--- config.mk ---
export PLATFORM = asap7
export DESIGN_NAME = dfd_trace_fifo
export DESIGN_NICKNAME = d
export VERILOG_FILES = /design/src/rtl/dfd_trace_fifo.sv
export SDC_FILE = /design/constraint.sdc
export NUM_CORES = 1
export LEC_CHECK = 0
export BUFFER_PORTS_ARGS = -buffer_cell BUFx2_ASAP7_75t_R
export CORE_MARGIN = 1.2
export CORE_UTILIZATION = 60
export CORNER = TC
export CTS_CLUSTER_DIAMETER = 15
export DETAILED_ROUTE_END_ITERATION = 10
export GPL_ROUTABILITY_DRIVEN = 0
export GPL_TIMING_DRIVEN = 0
export PLACE_DENSITY = 0.9
export SYNTH_ARGS = -nofsm -noshare
export SYNTH_HDL_FRONTEND = slang
export SYNTH_SLANG_ARGS = --single-unit
--- constraint.sdc ---
# times in ps, capacitances in fF
create_clock -name clock -period 500 [get_ports clock]
set_clock_uncertainty 15 [all_clocks]
set_input_delay 50 -clock clock [delete_from_list [all_inputs] [get_ports clock]]
set_output_delay 50 -clock clock [all_outputs]
set_load 5 [all_outputs]
--- src/rtl/dfd_trace_fifo.sv ---
// Trace FIFO between the accumulator and the trace sink: stores full-bank pushes
// and drains each one as SLICES narrower words, lowest bytes first, over valid/ready.
module dfd_trace_fifo #(
  parameter int BANK_DATA_WIDTH_IN_BYTES = 32,
  parameter int FIFO_WIDTH_IN_BYTES      = 16,
  parameter int DEPTH                    = 8,
  parameter int THRESHOLD                = 6
) (
  input  logic                                  clock,
  input  logic                                  reset_n,
  input  logic                                  fifo_push,
  input  logic [BANK_DATA_WIDTH_IN_BYTES*8-1:0] bank_to_fifo_data_out,
  output logic                                  fifo_space_available,
  output logic                                  fifo_threshold,
  input  logic                                  fifo_flush,
  output logic                                  out_valid,
  input  logic                                  out_ready,
  output logic [FIFO_WIDTH_IN_BYTES*8-1:0]      out_data,
  output logic                                  fifo_empty,
  output logic [$clog2(DEPTH):0]                fifo_occupancy,
  output logic                                  fifo_overflow,
  input  logic                                  overflow_clear
);

  localparam int SLICES  = BANK_DATA_WIDTH_IN_BYTES / FIFO_WIDTH_IN_BYTES;
  localparam int OUT_W   = FIFO_WIDTH_IN_BYTES * 8;
  localparam int PTR_W   = $clog2(DEPTH);
  localparam int SLICE_W = (SLICES > 1) ? $clog2(SLICES) : 1;
  localparam int OCC_W   = PTR_W + 1;

  logic [SLICES-1:0][OUT_W-1:0] mem [DEPTH];
  logic [PTR_W-1:0]             wptr;
  logic [PTR_W-1:0]             rptr;
  logic [SLICE_W-1:0]           slice_idx;
  logic [OCC_W-1:0]             occupancy;

  logic full;
  logic push_ok;
  logic pop;
  logic last_slice;
  logic pop_entry;

  // Room is judged on the registered count only; a same-cycle pop never frees a slot.
  assign full       = (occupancy == OCC_W'(DEPTH));
  assign push_ok    = fifo_push && !full && !fifo_flush;
  assign pop        = out_valid && out_ready;
  assign last_slice = (slice_idx == SLICE_W'(SLICES - 1));
  assign pop_entry  = pop && last_slice;

  assign out_valid            = (occupancy != '0);
  assign fifo_empty           = (occupancy == '0);
  assign fifo_space_available = !full;
  assign fifo_threshold       = (occupancy >= OCC_W'(THRESHOLD));
  assign fifo_occupancy       = occupancy;
  assign out_data             = mem[rptr][slice_idx];

  // NOTE: storage has no reset; occupancy alone says which entries are valid, and
  // leaving the array out of the reset lets it map onto plain RAM.
  always_ff @(posedge clock) begin
    if (push_ok) mem[wptr] <= bank_to_fifo_data_out;
  end

  // NOTE: every register here uses <= so all updates see the start-of-cycle state.
  always_ff @(posedge clock or negedge reset_n) begin
    if (!reset_n) begin
      wptr      <= '0;
      rptr      <= '0;
      slice_idx <= '0;
      occupancy <= '0;
    end else if (fifo_flush) begin
      wptr      <= '0;
      rptr      <= '0;
      slice_idx <= '0;
      occupancy <= '0;
    end else begin
      if (push_ok) wptr <= wptr + 1'b1;
      if (pop) begin
        if (last_slice) begin
          slice_idx <= '0;
          rptr      <= rptr + 1'b1;
        end else begin
          slice_idx <= slice_idx + 1'b1;
        end
      end
      if (push_ok && !pop_entry)      occupancy <= occupancy + 1'b1;
      else if (!push_ok && pop_entry) occupancy <= occupancy - 1'b1;
    end
  end

  // A push dropped at full sets the sticky flag; a flushed push is not an overflow.
  always_ff @(posedge clock or negedge reset_n) begin
    if (!reset_n)                           fifo_overflow <= 1'b0;
    else if (fifo_push && full && !fifo_flush) fifo_overflow <= 1'b1;
    else if (overflow_clear)                fifo_overflow <= 1'b0;
  end

endmodule

After elaboration in Yosys (flattened, before gate mapping)
Memories as Yosys holds them, arrays and structs flattened.
Cells that the tools add are included.
{"block": "op_classes", "n_addsub": 5, "magnitude_cmp": 2, "eq_ne": 1, "n_mux": 17, "n_reduce_logical": 20}
{"cell": "2-to-1 mux 128 bit", "n": 2}
{"cell": "2-to-1 mux 3 bit", "n": 5}
{"cell": "2-to-1 mux 4 bit", "n": 3}
{"cell": "logical AND 1 bit", "n": 8}
{"cell": "nonzero test 2 bit", "n": 4}
{"cell": "2-to-1 mux 1 bit", "n": 7}
{"cell": "adder 3 x 1 -> 3 bit (second input constant)", "n": 2}
{"cell": "adder 4 x 1 -> 4 bit (second input constant)", "n": 1}
{"cell": "equality test 4 bit (second input constant)", "n": 1}
{"cell": ">= comparator 4 x 3 -> 1 bit (second input constant)", "n": 1}
{"cell": "zero test 1 bit", "n": 4}
{"cell": "zero test 4 bit", "n": 1}
{"cell": "nonzero test 4 bit", "n": 1}
{"cell": "subtractor 4 x 1 -> 4 bit (second input constant)", "n": 1}
{"cell": "nonzero test 3 bit", "n": 1}
{"cell": "< comparator 1 x 2 -> 1 bit (second input constant)", "n": 1}
{"cell": "AND reduction 2 bit", "n": 1}
{"cell": "adder 1 bit (second input constant)", "n": 1}
{"block": "totals", "reg_bits": 12, "ram_bits": 2048, "inputBits": 262, "elab_cells": 51, "mem_count": 1}
{"name": "mem", "depth": 8, "word_bits": 256, "read_ports": 1, "rd_clocked_by_memory_dff": 0, "write_ports": 1, "line": "31", "source": "logic [SLICES-1:0][OUT_W-1:0] mem [DEPTH];"}

Logic depth before layout (Yosys ltp)
Gate-level depths: netlist (run 1).
{"block": "logic_depth", "word_depth": 9, "depth_mapped": 10, "ltp_nobuf": 5}

Worst setup path after synthesis (run 1)
Ideal clock, no wire load.
{"block": "synth_path", "path_kind": "flip-flop to output port", "startpoint": "register rptr[0]", "endpoint": "output port out_data[32]", "arrival_ps": 299.7, "t_required_ps": 435.0, "setup_slack_ps": 135.3, "stages_incl_launch_ff": 10, "path_buffers": 5, "path_cell_list": "DFFASRHQNx1 -> BUFx2 -> INVx1 -> BUFx2 -> BUFx2 -> BUFx2 -> BUFx2 -> AOI211x1 -> AO21x1 -> AO21x1"}
{"block": "synth_between", "elab_chain_cells": 3}
{"item": "start, declared", "line": "33", "source": "logic [PTR_W-1:0] rptr;"}
{"item": "start signal, assigned", "line": "80", "source": "rptr <= rptr + 1'b1;"}
{"item": "memory read (8 x 256 bit)"}
{"item": "2-to-1 mux 128 bit (not written as such) (2 in a row)", "line": "55", "source": "assign out_data = mem[rptr][slice_idx];"}
{"item": "end, declared", "line": "18", "source": "output logic [FIFO_WIDTH_IN_BYTES*8-1:0] out_data,"}
No other way between the ends. The select of a mux whose other input is x is not followed.

Worst setup path in the final report (run 1)
{"block": "layout_path", "startpoint": "register rptr[1]", "endpoint": "output port out_data[21]"}
Same word-level chain as after synthesis.

==> results of run 1 <==
-- path summary, 6_finish.rpt --
path	endpoint	slack, ps	cells after the start
setup / recovery	out_data[21]	-60	8
hold / removal	mem[4][27]	9	5
setup reg to reg	mem[0][113]	29	10
hold reg to reg	mem[4][134]	55	2
max in group asynchronous	rptr[0]	418	7
min in group asynchronous	fifo_occupancy[2]	17	7
-- stage by stage --
stage	hold slack (ps)	std cells	TNS [ps]
global route	6.14	13100	-6346
CTS	0.00265	13100	-7018
finish	9.09	13100	-5865
detailed placement	42.5	11700	-1541
floorplan	13.8	10900	0
global placement	42.3	11700	-1503
-- registers in the layout (all words and copies together), names as in the netlist --
name / cells
fifo_occupancy: 4
fifo_overflow: 1
last_slice: 1
mem: 2048
rptr: 3
wptr: 3
-- repair_timing --
item,CTS,global route
hold buffers,1142,0
gates resized for setup,529,314
hold endpoints to repair,2072,0
setup endpoints to repair,128,128
gates cloned,12,7
setup buffers,18,2
pin swaps,17,23
-- cell families (layout without fill, tap and decap cells) --
family          count (synthesis)  count (layout)
buf+inv                      1678            3446
other cells                     1              12
simple gates                 3514            3514
flops                        2060            2060
xor+xnor                        4               4
compound gates               3601            3601
-- power by group --
part	internal (uW)	total, uW	leakage [uW]	switching [uW]
sequential	7350	8470	0.455	1120
combinational	3910	7280	1.07	3370
clock	2580	4380	0.0953	1790
-- Yosys cell counts, types with 93 or more instances --
cell type / count / share of area (%)
BUFx12f: 150 / 2.8
OA211x2: 843 / 7.1
OR3x1: 254 / 1.6
BUFx3: 180 / 1.1
NAND2x1: 798 / 5.0
OA21x2: 105 / 0.77
AO21x1: 2490 / 16
OAI21x1: 93 / 0.78
AND2x2: 97 / 0.61
INVx1: 785 / 2.5
DFFHQNx1: 2048 / 43
BUFx2: 541 / 2.8
AND3x1: 123 / 0.77
OR2x2: 169 / 1.1
NOR2x1: 2060 / 13
-- placed cells by master, fill, tap and decap left out, drive strengths merged, types with 2 or more instances in the layout --
cell type	instances
AO32	9
OR3	254
AOI21	13
CKINVDC	2
AND3	123
AND2	97
AND4	10
BUF	2630
DFFHQN	2048
NAND2	798
INV	814
OAI22	13
TIEHI	12
AO21	2490
DFFASRHQN	12
AOI211	32
NOR2	2060
XNOR2	4
OR2	169
OA211	843
OA21	105
OAI21	93
AO221	2
-- routing by layer --
layer,wire [um],vias to the layer above
M7,63,-
M6,251,20
M5,3760,208
M4,10700,2143
M3,21800,14700
M2,12400,60300
M1,-,39300
-- critical path: cells and delay by family, from the launching register on --
kind | cells | cell delay (ps)
compound gates | 4 | 141
buf+inv | 4 | 161
flops | 1 | 70
-- area by class of cell --
cell class,count,share of cell area (%)
inverters,786,2.15
clock buffers,161,3.57
multi-input cells,7119,41.0
tie cells,12,0.0327
repair buffers,1578,7.51
clock inverters,30,0.198
plain buffers,891,7.18
well taps,443,0.805
flip-flops and latches,2060,37.5
==> flow_summary.yaml, run 1 <==
logic_synthesis:
  synth-seq-area-share_pct: 43.3
  syn-cell-area_mm2: 0.00139
  synthFlopType: "DFFHQNx1"
  synth_compound_area_share_pct: 25.1
  synth_cells: 10900
  synth_comb_area_leader: "compound AO/OA/AOI/OAI gates"
  synth-adder-area-share_pct: 0
  async_flop_share_pct: 0.583
  synth_seq_cells: 2060
  synth-xor-area-share_pct: 0.0461
  ys_types: 31
  syn-mean-instance-area_um2: 0.128
  yosys_warnings: 1
  synthSimpleGateAreaFrac_pct: 22.1
grt:
  grt_max_degree: 28
  track_usage_pct: 21.8
  use_m2_pct: 44.7
  grt_first_pass_wirelength_um: 66500
  grt-busiest-layer: "M2"
  gr-usage-m4_pct: 11.6
  grt_pass1_vias: 101000
  grt.overflow.total: 0
  grt_util_m3_pct: 41.7
sta:
  timing.final.crit_period_ps: 560
  setup_viol_count_final: 128
  grt_setup_unrepaired: "yes"
  tightest_slew_ps: 129
  max_freq_ghz: 1.79
  slew_violations: 0
  timing.final.crit_share_pct: 112
  relSlewSlack_pct: 59.8
  hold_violations: 0
  timing.final.ws_setup_ps: -59.6
clock_network:
  clock-sinks: 2060
  insertion_delay_ps: 112
  htree_levels: 3
  cts_tree: "built"
  root_buffer: "BUFx16f"
  cts_made_buffers: 103
  clock_path_buffers: 3
  cts.clk_slew.worst_paths_ps: 21
place:
  dp_hpwl_um: 33600
  place_area_mm2: 0.00143
  io_buffer_count: 397
  pre_cts_ws_ps: -44.4
hold_path:
  hp-start: "bank_to_fifo_data_out[27]"
  min_path_type: "in -> reg"
finish:
  multi_input_area_um2: 658
  final_layout_size_suffix_gt1_share_pct: 31.4
  final_nets: 12800
  final_cell_area_mm2: 0.00160
  area.growth.synth_to_final_pct: 15.4
  seq_area_um2: 602
  finalCoreUtilization_pct: 69.8
  n_antenna_cell: 0
  fill_cells: 9725
pwr:
  ir_drop_uv: 7630
  p_leak_uw: 1.62
  powerDensity_mw_per_mm2: 12500
  power.total_uw: 20100
routing:
  ant_nets: 0
  wl_um: 49000
  wl_per_cell_um: 3.75
  drtIter0Drc: 3403
  vias: 117000
  route.detailed.drc: 0
  avgViaCountPerCell: 8.92
  dr.pass1.iters: 5
critical_path:
  cp_common_cell: "BUFx2"
  r2r-start: "fifo_occupancy[1]"
  crit_path_max_incr_delay_ps: 70
  cp_data_required_time_ps: 435
  critPathKind: "reg -> out"
  cp.arrival_ps: 495
  worstSetupStartpointType: "flip-flop"
  crit_chain: "BUFx6f > BUFx2 > BUFx2 > OA211x2 > OA21x2 > AO21x1 > AO21x2 > BUFx3"
  cp-end-kind: "output port"
  crit_path_top_delay_cell: "DFFASRHQNx1"
  cp_max_fo: 10
  startpoint: "rptr[1]"
status:
  status: "complete, but fails checks"
  violations: "negative setup slack"
die:
  initial_core_util_pct: 60.5
  die_h_um: 50.5
  die_w_um: 50.5
  io_pins: 399
  fp-row-count: 177
  core_area_mm2: 0.00230
  die-area_mm2: 0.00255
flow_run:
  drv_cap: 0
(Power assumes the default switching activity.)
==> inputs of run 2 (changes only) <==
- REMOVE_ABC_BUFFERS: unset -> 1
==> run 2 against run 1 <==
  * The flow still finishes with violations (negative setup slack)
  * Worst setup slack lost 79 ps
  * Clock power increased by 2%
  * Cell area increased by 4.0%
==> flow_summary.yaml, run 2 (synthesis gave the netlist of run 1 again) <==
status:
  status: "complete, but fails checks"
  violations: "negative setup slack"
flow_run:
  drv_cap: 0
finish:
  seq_area_um2: 602
  final_common_cell: "AO21x1"
  final_cell_area_mm2: 0.00167
  area.growth.synth_to_final_pct: 19.9
  final_nets: 12800
  regMostFlops: "mem"
  finalNonFillerCells: 13000
  multi_input_area_um2: 658
  fill_cells: 7002
  largest_reg_flops: 2048
  final_layout_size_suffix_gt1_share_pct: 30.6
  mostFrequentLayoutCells: "AO21x1 (2489), NOR2x1 (2053), DFFHQNx1 (2048)"
  n_antenna_cell: 0
pwr:
  p_clk_share_pct: 22.0
  sw_frac_of_total_pct: 30.8
  power.share.combinational_pct: 36.0
  switchingPower_uw: 6250
  ir_drop_uv: 10900
  p_seq_share_pct: 42.0
  powerDensity_mw_per_mm2: 12200
  p_leak_uw: 1.84
  intPower_uw: 14100
grt:
  grt.overflow.total: 0
  grt_first_pass_wirelength_um: 56800
  grt_max_degree: 46
  track_usage_pct: 17.2
  grt_pass1_vias: 101000
critical_path:
  worstSetupStartpointType: "flip-flop"
  cp_max_fo: 14
  cp_data_required_time_ps: 435
  cp-end-kind: "output port"
  r2r_cells: 13
  cp.arrival_ps: 574
  critPathKind: "reg -> out"
place:
  pre_cts_ws_ps: -204
  placed_cells: 11200
  dp_hpwl_um: 19400
  io_buffer_count: 398
  place_area_mm2: 0.00144
sta:
  tns_ps: -19795
  max_freq_ghz: 1.57
  hold_violations: 0
  slew_violations: 0
  timing.final.crit_period_ps: 639
  tightest_slew_ps: 200
  relSlewSlack_pct: 37.4
  grt_setup_unrepaired: "yes"
  timing.final.crit_share_pct: 128
  setup_viol_count_final: 572
  hold_slack_ps: 12.4
  timing.final.ws_setup_ps: -139
hold_path:
  min_path_type: "in -> reg"
  min_delay_path_depth: 5
die:
  fp-row-count: 177
  core_area_mm2: 0.00230
  die_h_um: 50.5
  die-area_mm2: 0.00255
  die_w_um: 50.5
  io_pins: 399
  initial_core_util_pct: 60.5
clock_network:
  root_buffer: "BUFx16f"
  insertion_delay_ps: 114
  cts_made_buffers: 106
  htree_levels: 3
  clock_path_buffers: 3
  cts.clk_slew.worst_paths_ps: 20
  clock-sinks: 2060
  cts_tree: "built"
routing:
  wl_per_cell_um: 3.28
  vias: 113000
  avgViaCountPerCell: 8.70
  dr.pass1.iters: 7
  drtIter0Drc: 3444
  route.detailed.drc: 0
  wl_um: 42700
  ant_nets: 0
[run 2: layer usage]
| layer | up-vias | track usage [%] | part of all wire, % | wire, um |
|---|---|---|---|---|
| M4 | 2091 | 4.55 | 17 | 7350 |
| M3 | 13000 | 37.6 | 50 | 21500 |
| M2 | 59000 | 36.8 | 27 | 11400 |
| M5 | 63 | 4.66 | 5.6 | 2410 |
| M7 | - | 0.0323 | 0.13 | 57 |
| M1 | 39200 | - | - | - |
| M6 | 28 | 0.0144 | 0.12 | 53 |
[run 2: area by class of cell]
cell class	instances	share of cell area [%]
clock inverter	24	0.177
timing repair inverter	3	0.0210
tap	443	0.775
tie	12	0.0315
timing repair buffer	2403	17.8
sequential	2060	36.1
multi-input combinational	7123	39.5
inverter	786	2.12
clock buffer	176	3.56
[run 2: final timing paths]
check / from / endpoint / slack (ps)
max: rptr[1] / out_data[97] / -139
min: bank_to_fifo_data_out[139] / mem[2][139] / 12
max reg2reg: fifo_occupancy[1] / mem[4][231] / -53
min reg2reg: mem[6][29] / mem[6][29] / 55
max in group asynchronous: reset_n / wptr[2] / 408
min in group asynchronous: reset_n / fifo_occupancy[3] / 29
[run 2: timing repair]
| item | CTS | global route |
|---|---|---|
| endpoints found under the hold margin | 2072 | 0 |
| cloned | 118 | 57 |
| hold buffers | 1122 | 0 |
| pin swaps | 142 | 98 |
| resized for setup | 536 | 181 |
| setup endpoints to repair | 1171 | 1478 |
| setup buffers | 155 | 202 |
[run 2: power groups by stage]
stage	Sequential, uW	Clock, uW	Combinational [uW]
after floorplan	8570	0	5690
after global placement	8380	0	5730
after detailed placement	8590	0	6160
after CTS	8440	4400	6840
after global routing	8560	4560	7500
final	8520	4470	7310
[run 2: worst max-delay path, stage by stage (launching register included)]
cell and delay (ps):
DFFASRHQNx1 78, BUFx10 35, BUFx12f 17, BUFx3 23, BUFx12f 20, BUFx12f 18, BUFx12f 20, BUFx12f 19
BUFx12f 17, BUFx12f 20, BUFx12f 23, NAND2x1 10, OA211x2 36, OR3x1 29, AND3x1 20, AO21x1 27
BUFx3 26
[run 2: stage by stage]
step | power (uW) | util [%]
finish | 20300 | 72.6
global route | 20600 | 72.6
CTS | 19700 | 71.4
detailed placement | 14800 | 62.5
global placement | 14100 | 58.1
floorplan | 14300 | -
==> inputs of run 3 (changes only) <==
- BUFFER_PORTS_ARGS: -buffer_cell BUFx2_ASAP7_75t_R -> -buffer_cell BUFx4_ASAP7_75t_R
==> run 3 against run 2 <==
  * Clock power is 3% lower
  * Maximum frequency is 3.6% lower
  * Combinational power increased by 3.0%
  * Largest cell class unchanged
  * Register-to-register slack gained 23 ps
  * The flow still finishes with violations (negative setup slack)
  * Via count is 2.5% lower
  * Cell area is 0.79% lower
  * Hold slack better by 3.2 ps
  * Largest power group unchanged
  * Flip-flop and latch count is the same
==> flow_summary.yaml, run 3 (synthesis gave the netlist of run 1 again) <==
critical_path:
  crit_family: "buffers and inverters"
  cp.arrival_ps: 598
  cp_num_buf_inv: 16
  crit_cells: 21
  crit_path_max_incr_delay_ps: 63
  worstSetupStartpointType: "flip-flop"
  rr_endpoint: "mem[3][129]"
  startpoint: "rptr[0]"
  cp_common_cell: "BUFx12f"
  cp_data_required_time_ps: 435
  crit_chain: "BUFx10 > BUFx12f > BUFx12f > BUFx12f > BUFx12f > BUFx12f > BUFx12f > BUFx12f > BUFx12f > BUFx12f > BUFx12f > BUFx12f > BUFx12f > BUFx12f > BUFx12f > OR2x2 > OA211x2 > AOI211x1 > NOR3x1 > NOR2x1 > BUFx6f"
  crit_path_top_delay_cell: "DFFASRHQNx1"
  cp_max_fo: 8
  crit_end: "out_data[18]"
  critPathKind: "reg -> out"
  r2r_cells: 13
  ff2ff_setup_slack_ps: -30
  cp-end-kind: "output port"
  r2r-start: "fifo_occupancy[0]"
die:
  io_pins: 399
  fp-row-count: 177
  die-area_mm2: 0.00255
  core_area_mm2: 0.00230
  die_h_um: 50.5
  die_w_um: 50.5
  initial_core_util_pct: 60.5
sta:
  timing.final.crit_share_pct: 133
  hold_violations: 0
  tightest_slew_ps: 236
  grt_setup_unrepaired: "yes"
  timing.final.ws_setup_ps: -163
  setup_viol_count_final: 444
  timing.final.crit_period_ps: 663
  hold_slack_ps: 15.6
  relSlewSlack_pct: 26.3
  slew_violations: 0
  max_freq_ghz: 1.51
hold_path:
  min_path_type: "in -> reg"
grt:
  grt-busiest-layer: "M3"
  grt_max_degree: 53
  grt_first_pass_wirelength_um: 54200
  use_m2_pct: 35.3
  gr-usage-m4_pct: 4.06
  grt.overflow.total: 0
  track_usage_pct: 16.3
  grt_util_m3_pct: 35.8
  grt_pass1_vias: 98200
clock_network:
  cts_tree: "built"
  root_buffer: "BUFx16f"
  cts_made_buffers: 107
  clock_path_buffers: 3
  clock-sinks: 2060
  htree_levels: 3
  cts.clk_slew.worst_paths_ps: 22
  insertion_delay_ps: 112
finish:
  area.growth.synth_to_final_pct: 19.0
  fill_cells: 7465
  final_common_cell: "AO21x1"
  regMostFlops: "mem"
  n_antenna_cell: 0
  multi_input_area_um2: 658
  finalNonFillerCells: 12800
  mostFrequentLayoutCells: "AO21x1 (2482), NOR2x1 (2048), DFFHQNx1 (2048)"
  final_nets: 12500
  seq_area_um2: 602
  largest_reg_flops: 2048
  finalCoreUtilization_pct: 72.0
  final_layout_size_suffix_gt1_share_pct: 29.4
status:
  violations: "negative setup slack"
  status: "complete, but fails checks"
place:
  dp_hpwl_um: 19500
  io_buffer_count: 398
  placed_cells: 11200
routing:
  wl_um: 40800
  route.detailed.drc: 0
  ant_nets: 0
  dr.pass1.iters: 5
  wl_per_cell_um: 3.19
  avgViaCountPerCell: 8.64
  vias: 111000
  drtIter0Drc: 3232
flow_run:
  drv_cap: 0
pwr:
  p_leak_uw: 1.81
  ir_drop_uv: 8110
  powerDensity_mw_per_mm2: 12300
==> run 3: changes by cell type in the layout (fill, tap and decap cells not counted), moves of 16 or more <==
cell     previous run  this run
BUFx2            1404       983
BUFx4               8       286
BUFx3             338       190
BUFx6f            126       224
BUFx16f           179       159
BUFx12f           232       216
==> run 3: worst min-delay path by stage <==
stage | start | to | slack [ps] | depth (start not counted)
after floorplan | reset_n | fifo_occupancy[0] | 14 | 0
after global placement | reset_n | fifo_overflow | 40 | 1
after detailed placement | reset_n | last_slice | 40 | 1
after CTS | bank_to_fifo_data_out[106] | mem[4][106] | 0.004 | 5
after global routing | bank_to_fifo_data_out[78] | mem[4][78] | 6 | 5
final | bank_to_fifo_data_out[58] | mem[6][58] | 16 | 5
==> run 3: worst register-to-register path, stage delays in order (launching register included) <==
cell	delay, ps
DFFASRHQNx1	64
BUFx6f	28
NAND3x2	25
OA211x2	38
BUFx3	23
BUFx3	17
AND4x2	42
BUFx6f	23
BUFx16f	25
BUFx16f	76
BUFx16f	23
BUFx16f	28
NOR2x1	63
AO21x1	26
==> run 3: timing repair <==
action	4_1_cts	5_1_grt
endpoints found under the hold margin	2072	0
hold buffers	968	0
setup endpoints to repair	1076	1446
cloned	68	96
setup buffers	129	165
pin swaps	75	191
gates resized for setup	471	250
==> run 3: power breakdown <==
group / leakage (uW) / internal (uW) / switching, uW
Clock: 0.0937 / 2530 / 1790
Combinational: 1.26 / 4270 / 3260
Sequential: 0.455 / 7350 / 1150
Total: 1.81 / 14200 / 6200
==> run 3: area by class of cell <==
| type | instances | area share, % |
|---|---|---|
| Clock buffer | 169 | 3.42 |
| Clock inverter | 29 | 0.233 |
| Inverter | 786 | 2.13 |
| Multi-Input combinational cell | 7121 | 39.8 |
| Sequential cell | 2060 | 36.4 |
| Tap cell | 443 | 0.781 |
| Tie cell | 12 | 0.0317 |
| Timing Repair Buffer | 2172 | 17.2 |
| Timing Repair inverter | 5 | 0.0405 |
==> run 3: routing by layer <==
layer | share of wire (%) | routed length (um)
M2 | 27 | 11200
M3 | 50 | 20500
M4 | 17 | 6970
M5 | 5.1 | 2090
M6 | 0.15 | 60
M7 | 0.12 | 47
==> run 3: per-stage QoR <==
step	power [uW]	setup TNS [ps]	worst slack (ps)	instance area [um2]
final	20400	-21002	-163	1650
after global routing	20700	-22003	-184	1650
after CTS	19700	-67929	-168	1620
after detailed placement	14900	-50373	-217	1450
after global placement	14200	-6908260	-17541	1350
after floorplan	14300	-4658990	-10443	1290
